This run uses the ASAP7 PDK with modified .lib files. The gates' delay, capacitance and power values were changed, so the results differ from those of the original ASAP7. The other PDK files (.lef, .gds, wire RC) are unchanged.

## src/rtl/rc4_core_arbiter.sv

```systemverilog
// Round-robin arbiter sharing one RC4 keystream core between NUM_REQ requesters.
// Optional RUN watchdog enabled by defining RC4_TIMEOUT_EN.
module rc4_core_arbiter #(
    parameter int NUMS_OF_BYTES  = 4,
    parameter int NUM_REQ        = 2,
    parameter int TIMEOUT_CYCLES = 4096
) (
    input  logic                       clk,
    input  logic                       rst_n,
    input  logic [NUM_REQ-1:0]         req,
    input  logic [NUM_REQ*32-1:0]      req_key,
    input  logic [NUM_REQ*8-1:0]       req_key_length,
    output logic [NUM_REQ-1:0]         gnt,
    output logic [NUM_REQ-1:0]         rsp_valid,
    input  logic [NUM_REQ-1:0]         rsp_ready,
    output logic [NUMS_OF_BYTES*8-1:0] rsp_data,
    output logic                       rsp_err,
    output logic                       busy,
    output logic                       core_start,
    output logic [31:0]                core_key,
    output logic [7:0]                 core_key_length,
    input  logic                       core_done,
    input  logic [NUMS_OF_BYTES*8-1:0] core_ks
);

    // state | meaning
    // IDLE  | arbitrate among pending requests
    // RUN   | core working, waiting for core_done
    // RESP  | response held for the owner until rsp_ready
    typedef enum logic [1:0] {IDLE, RUN, RESP} state_t;

    localparam int PW = (NUM_REQ > 1) ? $clog2(NUM_REQ) : 1;

    state_t            state;
    logic [PW-1:0]     rr_ptr;
    logic [PW-1:0]     owner;
    logic [PW-1:0]     win;
    logic              found;
    logic [31:0]       sel_key;
    logic [7:0]        sel_len;
    logic              legal;
    logic [PW-1:0]     next_ptr;
    logic [NUM_REQ-1:0] win_oh;
    logic [NUM_REQ-1:0] owner_oh;

    // Rotating search: first pending requester at or after rr_ptr wins.
    always_comb begin
        int idx;
        found = 1'b0;
        win   = '0;
        idx   = 0;
        for (int i = 0; i < NUM_REQ; i++) begin
            idx = int'(rr_ptr) + i;
            if (idx >= NUM_REQ) idx = idx - NUM_REQ;
            if (!found && req[idx]) begin
                found = 1'b1;
                win   = PW'(idx);
            end
        end
    end

    assign sel_key  = req_key[32*win +: 32];
    assign sel_len  = req_key_length[8*win +: 8];
    assign legal    = (sel_len != 8'd0) && (sel_len <= 8'd4);
    assign next_ptr = (owner == PW'(NUM_REQ - 1)) ? '0 : owner + 1'b1;
    assign win_oh   = NUM_REQ'(1) << win;
    assign owner_oh = NUM_REQ'(1) << owner;

`ifdef RC4_TIMEOUT_EN
    localparam logic [15:0] TO_LAST = 16'(TIMEOUT_CYCLES - 1);
    logic [15:0] to_cnt;
`else
    logic [15:0] unused_timeout;
    assign unused_timeout = 16'(TIMEOUT_CYCLES - 1);
`endif

    always_ff @(posedge clk or negedge rst_n) begin
        if (!rst_n) begin
            state           <= IDLE;
            rr_ptr          <= '0;
            owner           <= '0;
            gnt             <= '0;
            rsp_valid       <= '0;
            rsp_data        <= '0;
            rsp_err         <= 1'b0;
            busy            <= 1'b0;
            core_start      <= 1'b0;
            core_key        <= '0;
            core_key_length <= '0;
`ifdef RC4_TIMEOUT_EN
            to_cnt          <= '0;
`endif
        end else begin
            gnt        <= '0;
            core_start <= 1'b0;
            case (state)
                IDLE: begin
                    if (found) begin
                        owner           <= win;
                        core_key        <= sel_key;
                        core_key_length <= sel_len;
                        gnt             <= win_oh;
                        busy            <= 1'b1;
                        if (legal) begin
                            core_start <= 1'b1;
                            state      <= RUN;
`ifdef RC4_TIMEOUT_EN
                            to_cnt     <= '0;
`endif
                        end else begin
                            // Bad length never reaches the core.
                            rsp_err   <= 1'b1;
                            rsp_data  <= '0;
                            rsp_valid <= win_oh;
                            state     <= RESP;
                        end
                    end
                end
                RUN: begin
                    if (core_done) begin
                        rsp_data  <= core_ks;
                        rsp_err   <= 1'b0;
                        rsp_valid <= owner_oh;
                        state     <= RESP;
                    end
`ifdef RC4_TIMEOUT_EN
                    else if (to_cnt == TO_LAST) begin
                        rsp_err   <= 1'b1;
                        rsp_data  <= '0;
                        rsp_valid <= owner_oh;
                        state     <= RESP;
                    end else begin
                        to_cnt <= to_cnt + 16'd1;
                    end
`endif
                end
                RESP: begin
                    if (rsp_ready[owner]) begin
                        rsp_valid <= '0;
                        rr_ptr    <= next_ptr;
                        busy      <= 1'b0;
                        state     <= IDLE;
                    end
                end
                default: state <= IDLE;
            endcase
        end
    end

endmodule

```

## config.mk

```make
export PLATFORM = asap7
export DESIGN_NAME = rc4_core_arbiter
export DESIGN_NICKNAME = d
export VERILOG_FILES = /design/src/rtl/rc4_core_arbiter.sv
export SDC_FILE = /design/constraint.sdc
export NUM_CORES = 1
export LEC_CHECK = 0
export BC_NLDM_LIB_FILES = /design/modified/asap7sc7p5t_AO_RVT_FF_nldm_211120.lib /design/modified/asap7sc7p5t_INVBUF_RVT_FF_nldm_220122.lib /design/modified/asap7sc7p5t_OA_RVT_FF_nldm_211120.lib /design/modified/asap7sc7p5t_SIMPLE_RVT_FF_nldm_211120.lib /design/modified/asap7sc7p5t_SEQ_RVT_FF_nldm_220123.lib
export BUFFER_PORTS_ARGS = -buffer_cell BUFx2_ASAP7_75t_R
export CAP_MARGIN = 30
export CORE_MARGIN = 3
export CORE_UTILIZATION = 37
export CORNER = BC
export DETAILED_ROUTE_END_ITERATION = 8
export HOLD_SLACK_MARGIN = 15.0
export SETUP_SLACK_MARGIN = 5.0
export SLEW_MARGIN = 20
export SYNTH_ARGS = -nofsm -noshare
export SYNTH_HDL_FRONTEND = slang
export SYNTH_SLANG_ARGS = --single-unit
```

## constraint.sdc

```tcl
# times in ps, capacitances in fF
create_clock -name clk -period 240 [get_ports clk]
set_input_delay 24 -clock clk [delete_from_list [all_inputs] [get_ports clk]]
set_output_delay 24 -clock clk [all_outputs]
set_load 2 [all_outputs]
```

## asap7_excerpts/config.mk

```make
# Some lines of asap7/config.mk
# The design's config.mk overrides what is set with ?=.
export DONT_USE_CELLS          = *x1p*_ASAP7* *xp*_ASAP7*
export DONT_USE_CELLS          += SDF* ICG*
export PLACE_DENSITY ?= 0.60
export MIN_ROUTING_LAYER       ?= M2
export MIN_CLK_ROUTING_LAYER   ?= M4
export MAX_ROUTING_LAYER       ?= M7
```

## asap7_excerpts/tech.lef

```lef
# Some lines of asap7/lef/asap7_tech_1x_201209.lef
LAYER M1
  TYPE ROUTING ;
  DIRECTION VERTICAL ;
  PITCH 0.036 ;
  WIDTH 0.018 ;
END M1
LAYER M2
  TYPE ROUTING ;
  DIRECTION HORIZONTAL ;
  WIDTH 0.018 ;
  PITCH 0.045 0.036 ;
END M2
LAYER M3
  TYPE ROUTING ;
  DIRECTION VERTICAL ;
  PITCH 0.036 ;
  WIDTH 0.018 ;
END M3
LAYER M4
  TYPE ROUTING ;
  DIRECTION HORIZONTAL ;
  PITCH 0.048 ;
  WIDTH 0.024 ;
END M4
LAYER M5
  TYPE ROUTING ;
  DIRECTION VERTICAL ;
  PITCH 0.048 ;
  WIDTH 0.024 ;
END M5
LAYER M6
  TYPE ROUTING ;
  DIRECTION HORIZONTAL ;
  PITCH 0.064 ;
  WIDTH 0.032 ;
END M6
LAYER M7
  TYPE ROUTING ;
  DIRECTION VERTICAL ;
  PITCH 0.064 ;
  WIDTH 0.032 ;
  TYPE ROUTING ;
  DIRECTION VERTICAL ;
END M7
# Some lines of asap7/lef/asap7sc7p5t_28_R_1x_220121a.lef
SITE asap7sc7p5t
  CLASS CORE ;
  SIZE 0.054 BY 0.270 ;
END asap7sc7p5t
```

## asap7_excerpts/setRC.tcl

```tcl
# Some lines of asap7/setRC.tcl
# kohm/um and fF/um, for estimates until the routed wires are extracted.
set_layer_rc -layer M2 -resistance 4.62311E-02 -capacitance 1.84542E-01
set_layer_rc -layer M3 -resistance 3.63251E-02 -capacitance 1.53955E-01
set_layer_rc -layer M4 -resistance 2.03083E-02 -capacitance 1.89434E-01
set_layer_rc -layer M5 -resistance 1.93005E-02 -capacitance 1.71593E-01
set_layer_rc -layer M6 -resistance 1.18619E-02 -capacitance 1.76146E-01
set_layer_rc -layer M7 -resistance 1.25311E-02 -capacitance 1.47030E-01
set_wire_rc -signal -resistance 3.23151E-02 -capacitance 1.73323E-01
set_wire_rc -clock -resistance 5.13971E-02 -capacitance 1.44549E-01
```

## asap7_excerpts/modified/cells.lib

```liberty
/* modified .lib: these are not the original PDK's values */
/* Excerpt of the modified library that the flow read. It holds, for a selection of cell families,
   the type with the most instances after synthesis of the first run. It also covers part of the
   worst setup path after layout of the first run. Delay tables are given for some arcs of that
   path, cut to the rows and columns near its slews and loads. Where several tables fit an arc's
   edges, the slowest sets its delay; tables that set no delay on this path are left out. Further
   tables are examples, with their first few index points only. Units and nominal conditions, the
   same in each file, are given once. Other cells, attributes and tables are omitted. */
/* /design/modified/asap7sc7p5t_AO_RVT_FF_nldm_211120.lib (modified) */
library (asap7sc7p5t_AO_RVT_FF_nldm_211120) {
  delay_model : table_lookup;
  capacitive_load_unit (1,ff);
  leakage_power_unit : "1pW";
  time_unit : "1ps";
  voltage_unit : "1V";
  nom_voltage : 0.77;
  lu_table_template (delay_template_7x7_x1) {
    variable_1 : input_net_transition;
    variable_2 : total_output_net_capacitance;
  }
  power_lut_template (power_template_7x7_x1) {
    variable_1 : input_transition_time;
    variable_2 : total_output_net_capacitance;
  }
  cell (AO21x1_ASAP7_75t_R) {
    area : 0.08748;
    leakage_power () {
      value : 109.08;
    }
    pin (Y) {
      direction : output;
      function : "(A1 * A2) + (B)";
      internal_power () {
        related_pin : "B";
        when : "(!A1 * !A2)";
        rise_power (power_template_7x7_x1) {
          index_1 ("5, 10, 20");
          index_2 ("0.72, 1.44");
          values ( \
            "0.176879, 0.185201", \
            "0.168386, 0.175234", \
            "0.163414, 0.16962" \
          );
        }
      }
    }
    pin (A1) {
      direction : input;
      capacitance : 0.632408;
    }
    pin (A2) {
      direction : input;
      capacitance : 0.646856;
    }
    pin (B) {
      direction : input;
      capacitance : 0.647152;
    }
  }
  cell (AO32x1_ASAP7_75t_R) {
    area : 0.11664;
    pin (Y) {
      direction : output;
      function : "(A1 * A2 * A3) + (B1 * B2)";
      timing () {
        related_pin : "B1";
        timing_sense : positive_unate;
        timing_type : combinational;
        when : "(A1 * A2 * !A3 * B2)";
        cell_rise (delay_template_7x7_x1) {
          index_1 ("40, 80");
          index_2 ("0.72, 1.44");
          values ( \
            "36.6277, 40.7664", \
            "44.5931, 48.8893" \
          );
        }
      }
    }
    pin (A1) {
      direction : input;
      capacitance : 0.567052;
    }
    pin (A2) {
      direction : input;
      capacitance : 0.479132;
    }
    pin (A3) {
      direction : input;
      capacitance : 0.527797;
    }
    pin (B1) {
      direction : input;
      capacitance : 0.495627;
    }
    pin (B2) {
      direction : input;
      capacitance : 0.451951;
    }
  }
}
/* /design/modified/asap7sc7p5t_INVBUF_RVT_FF_nldm_220122.lib (modified) */
library (asap7sc7p5t_INVBUF_RVT_FF_nldm_211120) {
  lu_table_template (delay_template_7x7_x1) {
    variable_1 : input_net_transition;
    variable_2 : total_output_net_capacitance;
  }
  power_lut_template (power_template_7x7_x1) {
    variable_1 : input_transition_time;
    variable_2 : total_output_net_capacitance;
  }
  cell (BUFx2_ASAP7_75t_R) {
    area : 0.0729;
    leakage_power () {
      value : 117.421;
    }
    pin (Y) {
      direction : output;
      function : "A";
    }
    pin (A) {
      direction : input;
      capacitance : 0.432782;
    }
  }
  cell (BUFx3_ASAP7_75t_R) {
    area : 0.08748;
    pin (Y) {
      direction : output;
      function : "A";
      timing () {
        related_pin : "A";
        timing_sense : positive_unate;
        timing_type : combinational;
        cell_rise (delay_template_7x7_x1) {
          index_1 ("5, 10, 20");
          index_2 ("5.76, 11.52, 23.04, 46.08");
          values ( \
            "16.0068, 21.2684, 31.4481, 51.6371", \
            "17.4878, 22.7418, 32.9229, 53.1088", \
            "20.1905, 25.4019, 35.5864, 55.7876" \
          );
        }
      }
    }
    pin (A) {
      direction : input;
      capacitance : 0.520135;
    }
  }
  cell (BUFx6f_ASAP7_75t_R) {
    area : 0.1458;
    pin (Y) {
      direction : output;
      function : "A";
      timing () {
        related_pin : "A";
        timing_sense : positive_unate;
        timing_type : combinational;
        cell_fall (delay_template_7x7_x1) {
          index_1 ("10, 20");
          index_2 ("23.04, 46.08, 92.16");
          values ( \
            "22.3711, 31.5226, 49.5692", \
            "25.388, 34.5637, 52.6123" \
          );
        }
      }
    }
    pin (A) {
      direction : input;
      capacitance : 0.99987;
    }
  }
  cell (INVx1_ASAP7_75t_R) {
    area : 0.04374;
    leakage_power () {
      value : 51.8598;
    }
    pin (Y) {
      direction : output;
      function : "!A";
      timing () {
        related_pin : "A";
        timing_sense : negative_unate;
        timing_type : combinational;
        cell_rise (delay_template_7x7_x1) {
          index_1 ("5, 10");
          index_2 ("0.72, 1.44, 2.88");
          values ( \
            "4.32437, 5.96865, 9.18842", \
            "5.55498, 7.36882, 10.5741" \
          );
        }
      }
      internal_power () {
        related_pin : "A";
        rise_power (power_template_7x7_x1) {
          index_1 ("5, 10, 20");
          index_2 ("0.72, 1.44, 2.88");
          values ( \
            "0.237293, 0.24439, 0.250213", \
            "0.228473, 0.232744, 0.237067", \
            "0.231554, 0.233223, 0.234615" \
          );
        }
      }
    }
    pin (A) {
      direction : input;
      capacitance : 0.485438;
    }
  }
}
/* /design/modified/asap7sc7p5t_OA_RVT_FF_nldm_211120.lib (modified) */
library (asap7sc7p5t_OA_RVT_FF_nldm_211120) {
  lu_table_template (delay_template_7x7_x1) {
    variable_1 : input_net_transition;
    variable_2 : total_output_net_capacitance;
  }
  cell (OA21x2_ASAP7_75t_R) {
    area : 0.10206;
    leakage_power () {
      value : 159.831;
    }
    pin (Y) {
      direction : output;
      function : "(A1 * B) + (A2 * B)";
      timing () {
        related_pin : "A1";
        timing_sense : positive_unate;
        timing_type : combinational;
        cell_rise (delay_template_7x7_x1) {
          index_1 ("5, 10");
          index_2 ("1.44, 2.88, 5.76");
          values ( \
            "19.0939, 22.1833, 27.4751", \
            "20.8781, 23.9682, 29.2559" \
          );
        }
      }
    }
    pin (A1) {
      direction : input;
      capacitance : 0.457584;
    }
    pin (A2) {
      direction : input;
      capacitance : 0.479883;
    }
    pin (B) {
      direction : input;
      capacitance : 0.470878;
    }
  }
}
/* /design/modified/asap7sc7p5t_SIMPLE_RVT_FF_nldm_211120.lib (modified) */
library (asap7sc7p5t_SIMPLE_RVT_FF_nldm_250407) {
  lu_table_template (delay_template_7x7) {
    variable_1 : input_net_transition;
    variable_2 : total_output_net_capacitance;
  }
  cell (AND3x1_ASAP7_75t_R) {
    area : 0.08748;
    cell_leakage_power : 63.8375;
    leakage_power () {
      value : 63.8375;
    }
    pin (Y) {
      direction : output;
      function : "(A * B * C)";
      timing () {
        related_pin : "A";
        timing_sense : positive_unate;
        timing_type : combinational;
        cell_rise (delay_template_7x7) {
          index_1 ("5, 10, 20");
          index_2 ("0.72, 1.44");
          values ( \
            "13.6292, 15.8443", \
            "14.7158, 16.9186", \
            "16.8696, 19.0839" \
          );
        }
      }
    }
    pin (A) {
      direction : input;
      capacitance : 0.516124;
    }
    pin (B) {
      direction : input;
      capacitance : 0.483833;
    }
    pin (C) {
      direction : input;
      capacitance : 0.509879;
    }
  }
  cell (NAND2x1_ASAP7_75t_R) {
    area : 0.08748;
    cell_leakage_power : 129.25;
    leakage_power () {
      value : 129.25;
    }
    pin (Y) {
      direction : output;
      function : "(!A) + (!B)";
      timing () {
        related_pin : "B";
        timing_sense : negative_unate;
        timing_type : combinational;
        cell_fall (delay_template_7x7) {
          index_1 ("10, 20, 40");
          index_2 ("0.72, 1.44, 2.88, 5.76");
          values ( \
            "7.27108, 9.41481, 12.9477, 19.7904", \
            "8.80597, 11.6516, 16.1738, 23.3711", \
            "10.5462, 14.3651, 20.3469, 29.6813" \
          );
        }
      }
    }
    pin (A) {
      direction : input;
      capacitance : 0.787655;
    }
    pin (B) {
      direction : input;
      capacitance : 0.788801;
    }
  }
  cell (NAND2x2_ASAP7_75t_R) {
    area : 0.1458;
    pin (Y) {
      direction : output;
      function : "(!A) + (!B)";
      timing () {
        related_pin : "A";
        timing_sense : negative_unate;
        timing_type : combinational;
        cell_rise (delay_template_7x7) {
          index_1 ("10, 20, 40");
          index_2 ("2.88, 5.76, 11.52");
          values ( \
            "13.3128, 17.9243, 26.9612", \
            "17.1462, 21.9573, 31.0225", \
            "22.8176, 29.0912, 39.2149" \
          );
        }
      }
    }
    pin (A) {
      direction : input;
      capacitance : 1.53234;
    }
    pin (B) {
      direction : input;
      capacitance : 1.62188;
    }
  }
  cell (NOR2x1_ASAP7_75t_R) {
    area : 0.08748;
    cell_leakage_power : 62.3871;
    leakage_power () {
      value : 62.3871;
    }
    pin (Y) {
      direction : output;
      function : "(!A * !B)";
      timing () {
        related_pin : "B";
        timing_sense : negative_unate;
        timing_type : combinational;
        cell_rise (delay_template_7x7) {
          index_1 ("40, 80, 160");
          index_2 ("0.72, 1.44, 2.88");
          values ( \
            "13.8998, 18.278, 25.3339", \
            "17.6562, 23.3885, 32.7033", \
            "22.7265, 30.1697, 42.2124" \
          );
        }
      }
    }
    pin (A) {
      direction : input;
      capacitance : 0.980496;
    }
    pin (B) {
      direction : input;
      capacitance : 0.993771;
    }
  }
  cell (OR2x2_ASAP7_75t_R) {
    area : 0.08748;
    cell_leakage_power : 156.995;
    leakage_power () {
      value : 156.995;
    }
    pin (Y) {
      direction : output;
      function : "(A) + (B)";
      timing () {
        related_pin : "A";
        timing_sense : positive_unate;
        timing_type : combinational;
        cell_rise (delay_template_7x7) {
          index_1 ("5, 10, 20");
          index_2 ("1.44, 2.88, 5.76");
          values ( \
            "19.8543, 23.1282, 28.8996", \
            "22.0237, 25.2891, 31.0712", \
            "26.1124, 29.3776, 35.1445" \
          );
        }
      }
    }
    pin (A) {
      direction : input;
      capacitance : 0.459295;
    }
    pin (B) {
      direction : input;
      capacitance : 0.457634;
    }
  }
  cell (TIEHIx1_ASAP7_75t_R) {
    area : 0.04374;
    cell_leakage_power : 0.942682;
    leakage_power () {
      value : 0.942682;
    }
    pin (H) {
      direction : output;
      function : "1";
    }
  }
  cell (XNOR2x2_ASAP7_75t_R) {
    area : 0.16038;
    cell_leakage_power : 254.702;
    leakage_power () {
      value : 254.702;
    }
    pin (Y) {
      direction : output;
      function : "(A * B) + (!A * !B)";
      timing () {
        related_pin : "A";
        timing_sense : non_unate;
        timing_type : combinational;
        cell_rise (delay_template_7x7) {
          index_1 ("5, 10, 20");
          index_2 ("1.44, 2.88");
          values ( \
            "17.2103, 19.0922", \
            "18.1693, 20.0557", \
            "19.8477, 21.7317" \
          );
        }
      }
    }
    pin (A) {
      direction : input;
      capacitance : 1.13635;
    }
    pin (B) {
      direction : input;
      capacitance : 1.06506;
    }
  }
}
/* /design/modified/asap7sc7p5t_SEQ_RVT_FF_nldm_220123.lib (modified) */
library (asap7sc7p5t_SEQ_RVT_FF_nldm_220123) {
  lu_table_template (delay_template_7x7) {
    variable_1 : input_net_transition;
    variable_2 : total_output_net_capacitance;
  }
  power_lut_template (passive_power_template_7x1) {
    variable_1 : input_transition_time;
  }
  cell (DFFASRHQNx1_ASAP7_75t_R) {
    area : 0.37908;
    leakage_power () {
      value : 205.925;
    }
    pin (QN) {
      direction : output;
      function : "IQN";
      timing () {
        related_pin : "CLK";
        timing_sense : non_unate;
        timing_type : rising_edge;
        cell_fall (delay_template_7x7) {
          index_1 ("5, 10, 20");
          index_2 ("1.44, 2.88, 5.76");
          values ( \
            "33.5658, 38.808, 46.8036", \
            "34.8417, 40.0844, 48.0777", \
            "37.1623, 42.4123, 50.4059" \
          );
        }
      }
    }
    pin (CLK) {
      direction : input;
      capacitance : 0.402522;
      internal_power () {
        when : "(!D * !RESETN * !SETN * !QN)";
        rise_power (passive_power_template_7x1) {
          index_1 ("5, 10, 20");
          values ( \
            "0.34119, 0.336253, 0.331471" \
          );
        }
      }
    }
    pin (D) {
      direction : input;
      capacitance : 0.498743;
    }
    pin (RESETN) {
      direction : input;
      capacitance : 0.642327;
    }
    pin (SETN) {
      direction : input;
      capacitance : 0.931568;
    }
    ff (IQN,IQNN) {
      clear : "!SETN";
      clocked_on : "CLK";
      next_state : "!D";
      preset : "!RESETN";
    }
  }
}
```

# results with the modified .lib
Use of the excerpt's cells after synthesis of the first run
Cells by type: INVx1 (count 85, area of all instances 3.718 µm²); DFFASRHQNx1 (count 83, area of all instances 31.464 µm²); AO21x1 (count 53, area of all instances 4.636 µm²); AO32x1 (count 25, area of all instances 2.916 µm²); NAND2x1 (count 22, area of all instances 1.925 µm²); BUFx2 (count 21, area of all instances 1.531 µm²); OA21x2 (count 19, area of all instances 1.939 µm²); AND3x1 (count 18, area of all instances 1.575 µm²); NOR2x1 (count 7, area of all instances 0.612 µm²); BUFx6f (count 3, area of all instances 0.437 µm²); OR2x2 (count 3, area of all instances 0.262 µm²); XNOR2x2 (count 1, area of all instances 0.160 µm²); NAND2x2 (count 1, area of all instances 0.146 µm²); TIEHIx1 (count 1, area of all instances 0.044 µm²); types not in the excerpt (15) (count 58, area of all instances 7.742 µm²); total (count 400, area of all instances 59.107 µm²).

Worst setup path after layout of the first run, arc by arc
Loads are pin plus wire capacitance. Wire resistance can move a delay away from a plain table lookup.

Path type: register to register. Clock arrival at the launching flip-flop: 44.6 ps.

Arc by arc: DFFASRHQNx1 (timing arc CLK->QN, edges rise->fall, input wire delay 0.0 ps, slew at the input 17.2 ps, fanout 3, load capacitance 3.04 fF, arc delay 42.1 ps, output arrival 86.7 ps); NAND2x2 (timing arc A->Y, edges fall->rise, input wire delay 0.2 ps, slew at the input 23.3 ps, fanout 6, load capacitance 4.04 fF, arc delay 20.0 ps, output arrival 106.9 ps); NAND2x1 (timing arc B->Y, edges rise->fall, input wire delay 0.3 ps, slew at the input 23.6 ps, fanout 2, load capacitance 1.74 fF, arc delay 13.1 ps, output arrival 120.4 ps); BUFx6f (timing arc A->Y, edges fall->fall, input wire delay 0.1 ps, slew at the input 17.2 ps, fanout 42, load capacitance 32.31 fF, arc delay 21.9 ps, output arrival 142.4 ps); NOR2x1 (timing arc B->Y, edges fall->rise, input wire delay 13.5 ps, slew at the input 53.5 ps, fanout 1, load capacitance 0.54 fF, arc delay 13.9 ps, output arrival 169.9 ps); BUFx3 (timing arc A->Y, edges rise->rise, input wire delay 0.0 ps, slew at the input 18.1 ps, fanout 26, load capacitance 17.77 fF, arc delay 28.2 ps, output arrival 198.1 ps); AO32x1 (timing arc B1->Y, edges rise->rise, input wire delay 6.0 ps, slew at the input 44.7 ps, fanout 1, load capacitance 0.83 fF, arc delay 38.2 ps, output arrival 242.2 ps); AO21x1 (timing arc B->Y, edges rise->rise, input wire delay 0.1 ps, slew at the input 16.7 ps, fanout 1, load capacitance 0.88 fF, arc delay 20.0 ps, output arrival 262.3 ps).

Arrival: 262.5 ps. Required time: 273.0 ps. Path slack: 10.5 ps.

# results with the modified .lib
==> results of run 1 <==
-- per-layer routing --
metal / vias up / wire, um
M7: - / 0
M6: 0 / 0
M5: 0 / 297
M4: 133 / 274
M3: 398 / 813
M2: 2729 / 617
M1: 1988 / -
-- Yosys cell counts (all sizes together) --
cell type / instances / share of area (%)
AND2: 5 / 0.84
AND3: 18 / 2.7
AND4: 2 / 0.35
AO21: 53 / 7.8
AO22: 33 / 8.1
AO221: 1 / 0.25
AO32: 25 / 4.9
AOI21: 2 / 0.39
AOI22: 4 / 0.99
AOI221: 1 / 0.35
BUF: 27 / 3.9
DFFASRHQN: 83 / 53
INV: 85 / 6.3
NAND2: 23 / 3.5
NOR2: 7 / 1.0
OA21: 19 / 3.3
OAI21: 1 / 0.20
OR2: 3 / 0.44
OR3: 4 / 0.67
OR4: 1 / 0.20
OR5: 1 / 0.20
TIEHI: 1 / 0.074
XNOR2: 1 / 0.27
-- critical path: stages, from the launching register on --
cell and delay (ps):
DFFASRHQNx1 42, NAND2x2 20, NAND2x1 13, BUFx6f 22
NOR2x1 14, BUFx3 28, AO32x1 38, AO21x1 20
-- flip-flops by register name, summed over array words and instances (netlist names) --
name / cells
busy: 1
core_key: 32
core_key_length: 8
core_start: 1
gnt: 2
owner: 1
rr_ptr: 1
rsp_data: 32
rsp_err: 1
rsp_valid: 2
state: 2
-- path summary, 6_finish.rpt --
kind	to	slack (ps)	cells past startpoint
min	core_key[17]$_DFFE_PN0P_	17	3
max	core_key[8]$_DFFE_PN0P_	11	7
max in group asynchronous	rsp_data[29]$_DFFE_PN0P_	192	4
max reg2reg	core_key[8]$_DFFE_PN0P_	11	7
min reg2reg	rsp_valid[0]$_DFFE_PN0P_	36	1
min in group asynchronous	core_key[11]$_DFFE_PN0P_	19	4
-- where the power goes --
part / internal [mW] / switching [mW] / leakage (nW)
Combinational: 0.775 / 0.660 / 41.1
Clock: 0.139 / 0.154 / 1.64
Sequential: 0.829 / 0.0775 / 10.1
-- cells by family after synthesis --
group,count (synthesis)
buffers and inverters,112
other,1
AOI/OAI and AO/OA,139
DFF,83
and+or+nand+nor,64
xor gates and xnor gates,1
-- cell type report --
type | instances | area, um2 | share of cell area, %
clock buffers | 13 | 1.34 | 1.55
clock inverters | 3 | 0.467 | 0.538
inverters | 85 | 3.72 | 4.28
multi-input cells | 204 | 21.6 | 24.9
flip-flops and latches | 83 | 31.5 | 36.3
well taps | 90 | 2.62 | 3.02
tie cells | 83 | 3.63 | 4.18
repair buffers | 294 | 22.0 | 25.3
-- stage by stage --
step / hold WS [ps] / cells / power, mW
after floorplan: 9.97 / 482 / 1.93
after global placement: 35.4 / 757 / 2.33
after detailed placement: 36.1 / 757 / 2.34
after CTS: 15.1 / 846 / 2.65
after global routing: 15.0 / 855 / 2.74
final: 17.5 / 855 / 2.63
-- what timing repair did --
action | CTS | global route
setup buffers | 0 | 1
setup endpoints to repair | 0 | 54
hold buffers | 73 | 8
endpoints found under the hold margin | 63 | 8
==> flow_summary_export.csv, run 1 <==
group,metric,value,unit
synth,ys_ff_latch,83,
clock_network,htreeDepth,3,
sta,fin_worst_skew,2.78,ps
grt,grt_pass1_vias,5138,
detailed_routing,via_count,5248,
worst_setup_path,cp_data_required_time,273,ps
clock_network,cts_sinks,83,
worst_setup_path,endpoint_kind,"flop",
worst_setup_path,timing.rr.start,"rr_ptr$_DFFE_PN0P_",
synth,syn_inst,400,
detailed_routing,drcViolationCount,0,
placement,place_area,79.0,um2
grt,grt.busiest_layer,"M2",
clock_network,cts_tree,"built",
placement,place_ws,11.5,ps
synth,yosys.area_share.simple,9.89,%
worst_hold_path,hold_path_class,"input pin to flop",
worst_setup_path,path_max_fanout,42,
sta,max_freq,4360,MHz
synth,syn_avg_cell_area,0.148,um2
grt,grt_max_degree,59,
layout,layout_common_cells,"BUFx2 (279), INVx1 (85), DFFASRHQNx1 (83), TIEHIx1 (83), AO21x1 (53)",
synth,synth_xor_area_share,0.271,%
layout,postLayoutCoreUtil,56.8,%
sta,max-slew-margin-rel,71.5,%
grt,grt_use_m4,3.67,%
sta,fin_crit_sh,95.6,%
sta,finalSetupViolations,0,
detailed_routing,drtPass1Iterations,3,
worst_setup_path,start_kind,"flop",
run_status,outcome,"finished, final reports clean",
synth,synth_comb_area_leader,"compound AO/OA/AOI/OAI gates",
clock_network,clk_pin_slew,17,ps
synth,netlist_area,59.1,um2
grt,gr-usage-m2,12.1,%
placement,io_buffer_count,197,
floorplan,start_util,38.7,%
sta,hold_viol,0,
grt,grt_usage,6.76,%
detailed_routing,via_per_inst,6.14,
clock_network,cts_root_buf,"BUFx4",
floorplan,rows,45,
clock_network,cts_resized,0,
detailed_routing,wirelength,2.00,mm
detailed_routing,wl_per_cell,2.34,um
layout,diodes,0,
floorplan,dieArea,347,um2
sta,slew_violations,0,
worst_setup_path,crit_start,"rr_ptr$_DFFE_PN0P_",
floorplan,coreArea,153,um2
power_and_ir_drop,peakVddDrop,5.69,mV
floorplan,die_x,18.6,um
detailed_routing,first_iter_violations,110,
layout,final_common_cell,"BUFx2",
placement,gp_congestion,0.561,
synth,yosysWarnings,1,
synth,ys_seq_area_share,53.2,%
clock_network,insertion_delay,45,ps
placement,dp_hpwl,1.59,mm
synth,synth-compound-area-share,26.3,%
layout,fill_cells,884,
layout,final_area,86.8,um2
job,cap_viol_max_count,0,
worst_hold_path,hp-start,"req_key[49]",
floorplan,die_y,18.6,um
detailed_routing,postRouteAntennaNets,0,
synth,ys_types,29,
clock_network,cts_buffer_depth,2,
synth,synthAdderAreaFrac,0,%
power_and_ir_drop,power_leakage,52.7,nW
grt,grt_pass1_wl,2.87,mm
clock_network,cts_made_buffers,9,
layout,finalNetCount,879,
sta,worst_pin_slew,91.1,ps
floorplan,boundaryPins,198,
power_and_ir_drop,power_density,30400,nW/um2
sta,fin_tns_setup,0,ps
worst_setup_path,arrival,262,ps
worst_setup_path,path_class,"flop to flop",
sta,period_needed,229,ps
sta,rsz0062_at_grt,"false",
layout,syn2layout_area_growth,46.8,%
grt,m3_usage,11.9,%
layout,drive_above_1_share,48.6,%
sta,timing.final.ws_setup,10.5,ps
grt,overflow,0,
(Power assumes the default switching activity.)
==> run 2, diff against run 1 <==
--- a/config.mk
+++ b/config.mk
@@ -8,7 +8,6 @@
 export BC_NLDM_LIB_FILES = /design/modified/asap7sc7p5t_AO_RVT_FF_nldm_211120.lib /design/modified/asap7sc7p5t_INVBUF_RVT_FF_nldm_220122.lib /design/modified/asap7sc7p5t_OA_RVT_FF_nldm_211120.lib /design/modified/asap7sc7p5t_SIMPLE_RVT_FF_nldm_211120.lib /design/modified/asap7sc7p5t_SEQ_RVT_FF_nldm_220123.lib
 export BUFFER_PORTS_ARGS = -buffer_cell BUFx2_ASAP7_75t_R
 export CAP_MARGIN = 30
-export CORE_MARGIN = 3
 export CORE_UTILIZATION = 37
 export CORNER = BC
 export DETAILED_ROUTE_END_ITERATION = 8
# results with the modified .lib
==> run 2 against run 1 <==
Net effect:
- die area fell by 38%
- fmax rose by 0.94%
- register-to-register slack improved by 2 ps
- global-route usage rose by 2.3 points
- worst setup slack improved by 2.1 ps
- routed wire length fell by 21%
- critical path depth fell by 1
- first-iteration DRC count rose by 53%
- total power rose by 2.2%
- clock power rose by 28%
==> flow_summary_export.csv, run 2 (synthesized netlist as in run 1, its figures left out) <==
group,metric,value,unit
sta,fin_worst_skew,2.28,ps
sta,period_needed,227,ps
clock_network,cts_made_buffers,9,
detailed_routing,via_per_inst,6.23,
run_status,outcome,"finished, final reports clean",
clock_network,cts_buffer_depth,2,
grt,grt_usage,9.10,%
clock_network,htreeDepth,3,
worst_setup_path,path_delay_family,"compound AO/OA/AOI/OAI gates",
sta,max_freq,4400,MHz
worst_setup_path,path_max_fanout,22,
power_and_ir_drop,peakVddDrop,6.29,mV
grt,grt_pass1_vias,5238,
worst_hold_path,min_to,"core_key[2]$_DFFE_PN0P_",
worst_setup_path,ff2ff_path_depth,6,
job,cap_viol_max_count,0,
detailed_routing,drcViolationCount,0,
worst_setup_path,critPathMostFrequentCell,"AO22x2",
sta,hold_viol,0,
sta,slew_violations,0,
floorplan,boundaryPins,198,
power_and_ir_drop,power_leakage,53.0,nW
floorplan,die_y,14.6,um
sta,finalSetupViolations,0,
layout,drive_above_1_share,48.0,%
worst_setup_path,start_kind,"flop",
placement,io_buffer_count,197,
sta,timing.final.ws_setup,12.7,ps
floorplan,die_x,14.6,um
power_and_ir_drop,power_density,31100,nW/um2
worst_setup_path,rrSetupSlack,13,ps
layout,layout_common_cells,"BUFx2 (271), INVx1 (85), DFFASRHQNx1 (83), TIEHIx1 (83), AO21x1 (53)",
worst_setup_path,timing.rr.start,"rr_ptr$_DFFE_PN0P_",
worst_setup_path,critPathBufInv,1,
worst_setup_path,crit_chain,"AND2x4 -> OR5x1 -> AOI221x1 -> AO22x2 -> BUFx6f -> AO22x2",
clock_network,insertion_delay,44,ps
worst_setup_path,path_class,"flop to flop",
clock_network,cts_resized,0,
sta,fin_tns_setup,0,ps
grt,gr-usage-m2,19.2,%
clock_network,cts_sinks,83,
worst_setup_path,crit_start,"rr_ptr$_DFFE_PN0P_",
layout,postLayoutCoreUtil,55.3,%
worst_setup_path,crit_slowest_cell,"OR5x1",
detailed_routing,via_count,5279,
layout,top_regs,"core_key (32), rsp_data (32), core_key_length (8)",
layout,final_common_cell,"BUFx2",
grt,m3_usage,18.2,%
grt,overflow,0,
placement,gp_congestion,0.599,
worst_hold_path,whs_path_depth,3,
layout,diodes,0,
worst_hold_path,hold_path_class,"input pin to flop",
worst_setup_path,cp_data_required_time,273,ps
placement,dp_hpwl,1.18,mm
clock_network,cts_root_buf,"BUFx4",
worst_hold_path,hp-start,"req_key[34]",
floorplan,start_util,37.8,%
detailed_routing,wl_per_cell,1.87,um
sta,worst_pin_slew,84.7,ps
layout,syn2layout_area_growth,46.3,%
worst_setup_path,cpPeakStageDelay,46,ps
sta,rsz0062_at_grt,"false",
detailed_routing,wirelength,1.58,mm
floorplan,dieArea,214,um2
clock_network,cts_tree,"built",
worst_setup_path,arrival,260,ps
grt,grt_pass1_wl,2.47,mm
detailed_routing,postRouteAntennaNets,0,
clock_network,clk_pin_slew,17,ps
worst_setup_path,rr_endpoint,"rsp_data[0]$_DFFE_PN0P_",
layout,finalNetCount,870,
grt,grt_max_degree,59,
placement,place_ws,12.9,ps
grt,grt_use_m4,3.07,%
sta,max-slew-margin-rel,73.5,%
detailed_routing,drtPass1Iterations,3,
worst_setup_path,endpoint_kind,"flop",
detailed_routing,first_iter_violations,168,
grt,grt.busiest_layer,"M2",
floorplan,rows,46,
sta,fin_crit_sh,94.7,%
floorplan,coreArea,156,um2
-- run 2: cell count changes in the layout (fill, tap and decap cells not counted), sizes merged --
cell,before,now
CKINVDC,1,0
BUF,307,299
-- run 2: layer usage --
layer / wire [um] / part of all wire [%] / vias to the layer above
M6: 0 / 0 / 0
M7: 0 / 0 / -
M3: 731 / 46 / 382
M1: - / - / 1970
M4: 182 / 12 / 126
M2: 549 / 35 / 2801
M5: 118 / 7.5 / 0
-- run 2: power breakdown --
group	switching [mW]	total [mW]	internal, mW	leakage (nW)
clock	0.151	0.377	0.226	2.49
sequential	0.0766	0.905	0.829	10.1
combinational	0.643	1.41	0.767	40.5
total	0.870	2.69	1.82	53.0
-- run 2: per-stage QoR --
stage | power (mW) | instance area [um2] | instances | hold WS [ps]
floorplan | 1.93 | 62.7 | 482 | 9.97
global placement | 2.29 | 79.1 | 760 | 35.6
detailed placement | 2.30 | 79.1 | 760 | 35.7
CTS | 2.70 | 86.2 | 845 | 15.0
global route | 2.79 | 86.5 | 848 | 15.1
finish | 2.69 | 86.5 | 848 | 16.5
-- run 2: cell type report --
| type | count | area (um2) |
|---|---|---|
| well taps | 92 | 2.68 |
| fillers | 861 | 69.8 |
| inverters | 85 | 3.72 |
| clock buffers | 14 | 2.01 |
| repair buffers | 285 | 21.3 |
| flip-flops and latches | 83 | 31.5 |
| clock inverters | 2 | 0.146 |
| multi-input cells | 204 | 21.6 |
| tie cells | 83 | 3.63 |
-- run 2: repair_timing --
action                                  4_1_cts  5_1_grt
setup buffers                                 0        1
hold buffers                                 69        2
hold endpoints to repair                     67        2
endpoints found under the setup margin        0       21
-- run 2: worst max-delay path by stage --
stage / cells past startpoint / endpoint / slack, ps
floorplan: 6 / rsp_data[0]$_DFFE_PN0P_ / 16
global placement: 6 / rsp_data[25]$_DFFE_PN0P_ / 14
detailed placement: 6 / rsp_data[22]$_DFFE_PN0P_ / 13
CTS: 6 / rsp_data[22]$_DFFE_PN0P_ / 10
global route: 6 / rsp_data[26]$_DFFE_PN0P_ / 8
finish: 6 / rsp_data[0]$_DFFE_PN0P_ / 13
-- run 2: worst register-to-register path, stage delays in order, from the launching register on --
cell	delay (ps)
DFFASRHQNx1	42
AND2x4	17
OR5x1	46
AOI221x1	21
AO22x2	38
BUFx6f	19
AO22x2	33
==> run 3, diff against run 2 <==
--- a/config.mk
+++ b/config.mk
@@ -12,6 +12,7 @@
 export CORNER = BC
 export DETAILED_ROUTE_END_ITERATION = 8
 export HOLD_SLACK_MARGIN = 15.0
+export RECOVER_POWER = 50
 export SETUP_SLACK_MARGIN = 5.0
 export SLEW_MARGIN = 20
 export SYNTH_ARGS = -nofsm -noshare
# results with the modified .lib
==> run 3 against run 2 <==
Net effect:
- register-to-register slack hardly changed
- critical path depth unchanged
- clock skew is 0.13 ps higher
- final cell count is the same
- clock-buffer cell count stayed put
- fmax is essentially flat
- design area fell by 0.12%
- sequential power hardly changed
- largest power group unchanged
==> flow_summary_export.csv, run 3 (synthesized netlist as in run 1, its figures left out) <==
group,metric,value,unit
run_status,outcome,"finished, final reports clean",
grt,grt_pass1_vias,5238,
floorplan,dieArea,214,um2
detailed_routing,via_count,5291,
sta,timing.final.ws_setup,12.7,ps
worst_setup_path,path_max_fanout,22,
job,cap_viol_max_count,0,
sta,finalSetupViolations,0,
layout,final_common_cell,"BUFx2",
floorplan,boundaryPins,198,
worst_setup_path,crit_end,"rsp_data[0]$_DFFE_PN0P_",
worst_setup_path,rr_endpoint,"rsp_data[0]$_DFFE_PN0P_",
sta,max-slew-margin-rel,72.1,%
clock_network,cts_sinks,83,
detailed_routing,via_per_inst,6.24,
detailed_routing,wl_m3,730,um
detailed_routing,dr_wl_m4,184,um
detailed_routing,wirelength,1.58,mm
clock_network,cts_root_buf,"BUFx4",
sta,period_needed,227,ps
worst_hold_path,whs_path_depth,3,
layout,finalNonFillerCells,848,
clock_network,cts_made_buffers,9,
worst_setup_path,crit_start,"rr_ptr$_DFFE_PN0P_",
detailed_routing,drtPass1Iterations,3,
placement,dp_hpwl,1.18,mm
detailed_routing,postRouteAntennaNets,0,
placement,io_buffer_count,197,
layout,top_regs,"core_key (32), rsp_data (32), core_key_length (8)",
clock_network,htreeDepth,3,
power_and_ir_drop,power_leakage,52.8,nW
detailed_routing,route.top_layer_used,"M5",
worst_setup_path,endpoint_kind,"flop",
worst_setup_path,timing.rr.start,"rr_ptr$_DFFE_PN0P_",
detailed_routing,drcViolationCount,0,
floorplan,die_x,14.6,um
layout,diodes,0,
detailed_routing,wl_m2,550,um
layout,finalNetCount,870,
worst_setup_path,arrival,260,ps
grt,grt_max_degree,59,
worst_setup_path,ff2ff_path_depth,6,
sta,fin_tns_setup,0,ps
clock_network,clk_pin_slew,17,ps
placement,gp_congestion,0.599,
sta,max_freq,4400,MHz
clock_network,cts_resized,0,
power_and_ir_drop,p_total,2.69,mW
grt,grt_pass1_wl,2.47,mm
layout,fill_cells,864,
layout,drive_above_1_share,48.0,%
grt,grt_usage,9.10,%
layout,syn2layout_area_growth,46.1,%
sta,slew_violations,0,
layout,layout_common_cells,"BUFx2 (274), INVx1 (85), DFFASRHQNx1 (83), TIEHIx1 (83), AO21x1 (53)",
sta,hold_viol,0,
floorplan,die_y,14.6,um
sta,fin_worst_skew,2.40,ps
clock_network,cts_buffer_depth,2,
worst_setup_path,cp_data_required_time,273,ps
placement,place_inst,760,
detailed_routing,first_iter_violations,148,
worst_hold_path,hold_path_class,"input pin to flop",
floorplan,rows,46,
clock_network,insertion_delay,44,ps
power_and_ir_drop,peakVddDrop,6.30,mV
sta,worst_pin_slew,89.4,ps
placement,place_ws,12.9,ps
grt,overflow,0,
worst_setup_path,start_kind,"flop",
detailed_routing,wl_per_cell,1.87,um
worst_setup_path,path_class,"flop to flop",
worst_setup_path,rrSetupSlack,13,ps
sta,fin_crit_sh,94.7,%
floorplan,coreArea,156,um2
power_and_ir_drop,power_density,31200,nW/um2
clock_network,cts_tree,"built",
sta,rsz0062_at_grt,"false",
floorplan,start_util,37.8,%
run 3: cell types whose count changed in the layout (fill, tap and decap cells not counted):
cell    delta
BUFx6f     -1
BUFx3      -2
BUFx2      +3
run 3: layout make-up:
class | count | area, um2 | area share, %
tie | 83 | 3.63 | 4.20
multi-input combinational | 204 | 21.6 | 25.0
clock inverter | 2 | 0.146 | 0.169
clock buffer | 14 | 2.01 | 2.33
timing repair buffer | 285 | 21.2 | 24.5
sequential | 83 | 31.5 | 36.4
inverter | 85 | 3.72 | 4.30
tap | 92 | 2.68 | 3.11
run 3: through the flow:
step / hold slack (ps) / instance area, um2 / utilization, %
2_1_floorplan: 9.97 / 62.7 / -
3_3_place_gp: 35.6 / 79.1 / 50.6
3_5_place_dp: 35.7 / 79.1 / 50.6
4_1_cts: 15.0 / 86.2 / 55.2
5_1_grt: 15.1 / 86.4 / 55.3
6_report: 16.3 / 86.4 / 55.3
run 3: how the worst min path moves through the flow:
| stage | startpoint | endpoint |
|---|---|---|
| 6_report | req_key[34] | core_key[2]$_DFFE_PN0P_ |
| 5_1_grt | req_key[51] | core_key[19]$_DFFE_PN0P_ |
| 4_1_cts | req_key[36] | core_key[4]$_DFFE_PN0P_ |
| 3_5_place_dp | rsp_valid[0]$_DFFE_PN0P_ | rsp_valid[0]$_DFFE_PN0P_ |
| 3_3_place_gp | rsp_valid[0]$_DFFE_PN0P_ | rsp_valid[0]$_DFFE_PN0P_ |
| 2_1_floorplan | rst_n | busy$_DFFE_PN0P_ |
run 3: routing by layer:
layer  track usage, %  up-vias
M7                  0        -
M6                  0        0
M5               4.27        0
M4               3.07      124
M3               18.2      377
M2               19.2     2820
M1                  -     1970
run 3: power by group:
part           leakage, nW  switching (mW)  internal [mW]  total [mW]
registers             10.1          0.0767          0.829       0.906
clock network         2.49           0.151          0.226       0.377
logic                 40.3           0.643          0.766        1.41
run 3: what timing repair did:
action                                 in CTS  in global routing
setup endpoints to repair                   0                 21
hold buffers                               69                  2
endpoints found under the hold margin      67                  2
setup buffers                               0                  1
run 3: critical path: stages, from the launching register on:
cell,delay (ps)
DFFASRHQNx1,42
AND2x4,17
OR5x1,46
AOI221x1,21
AO22x2,37
BUFx6f,19
AO22x2,27
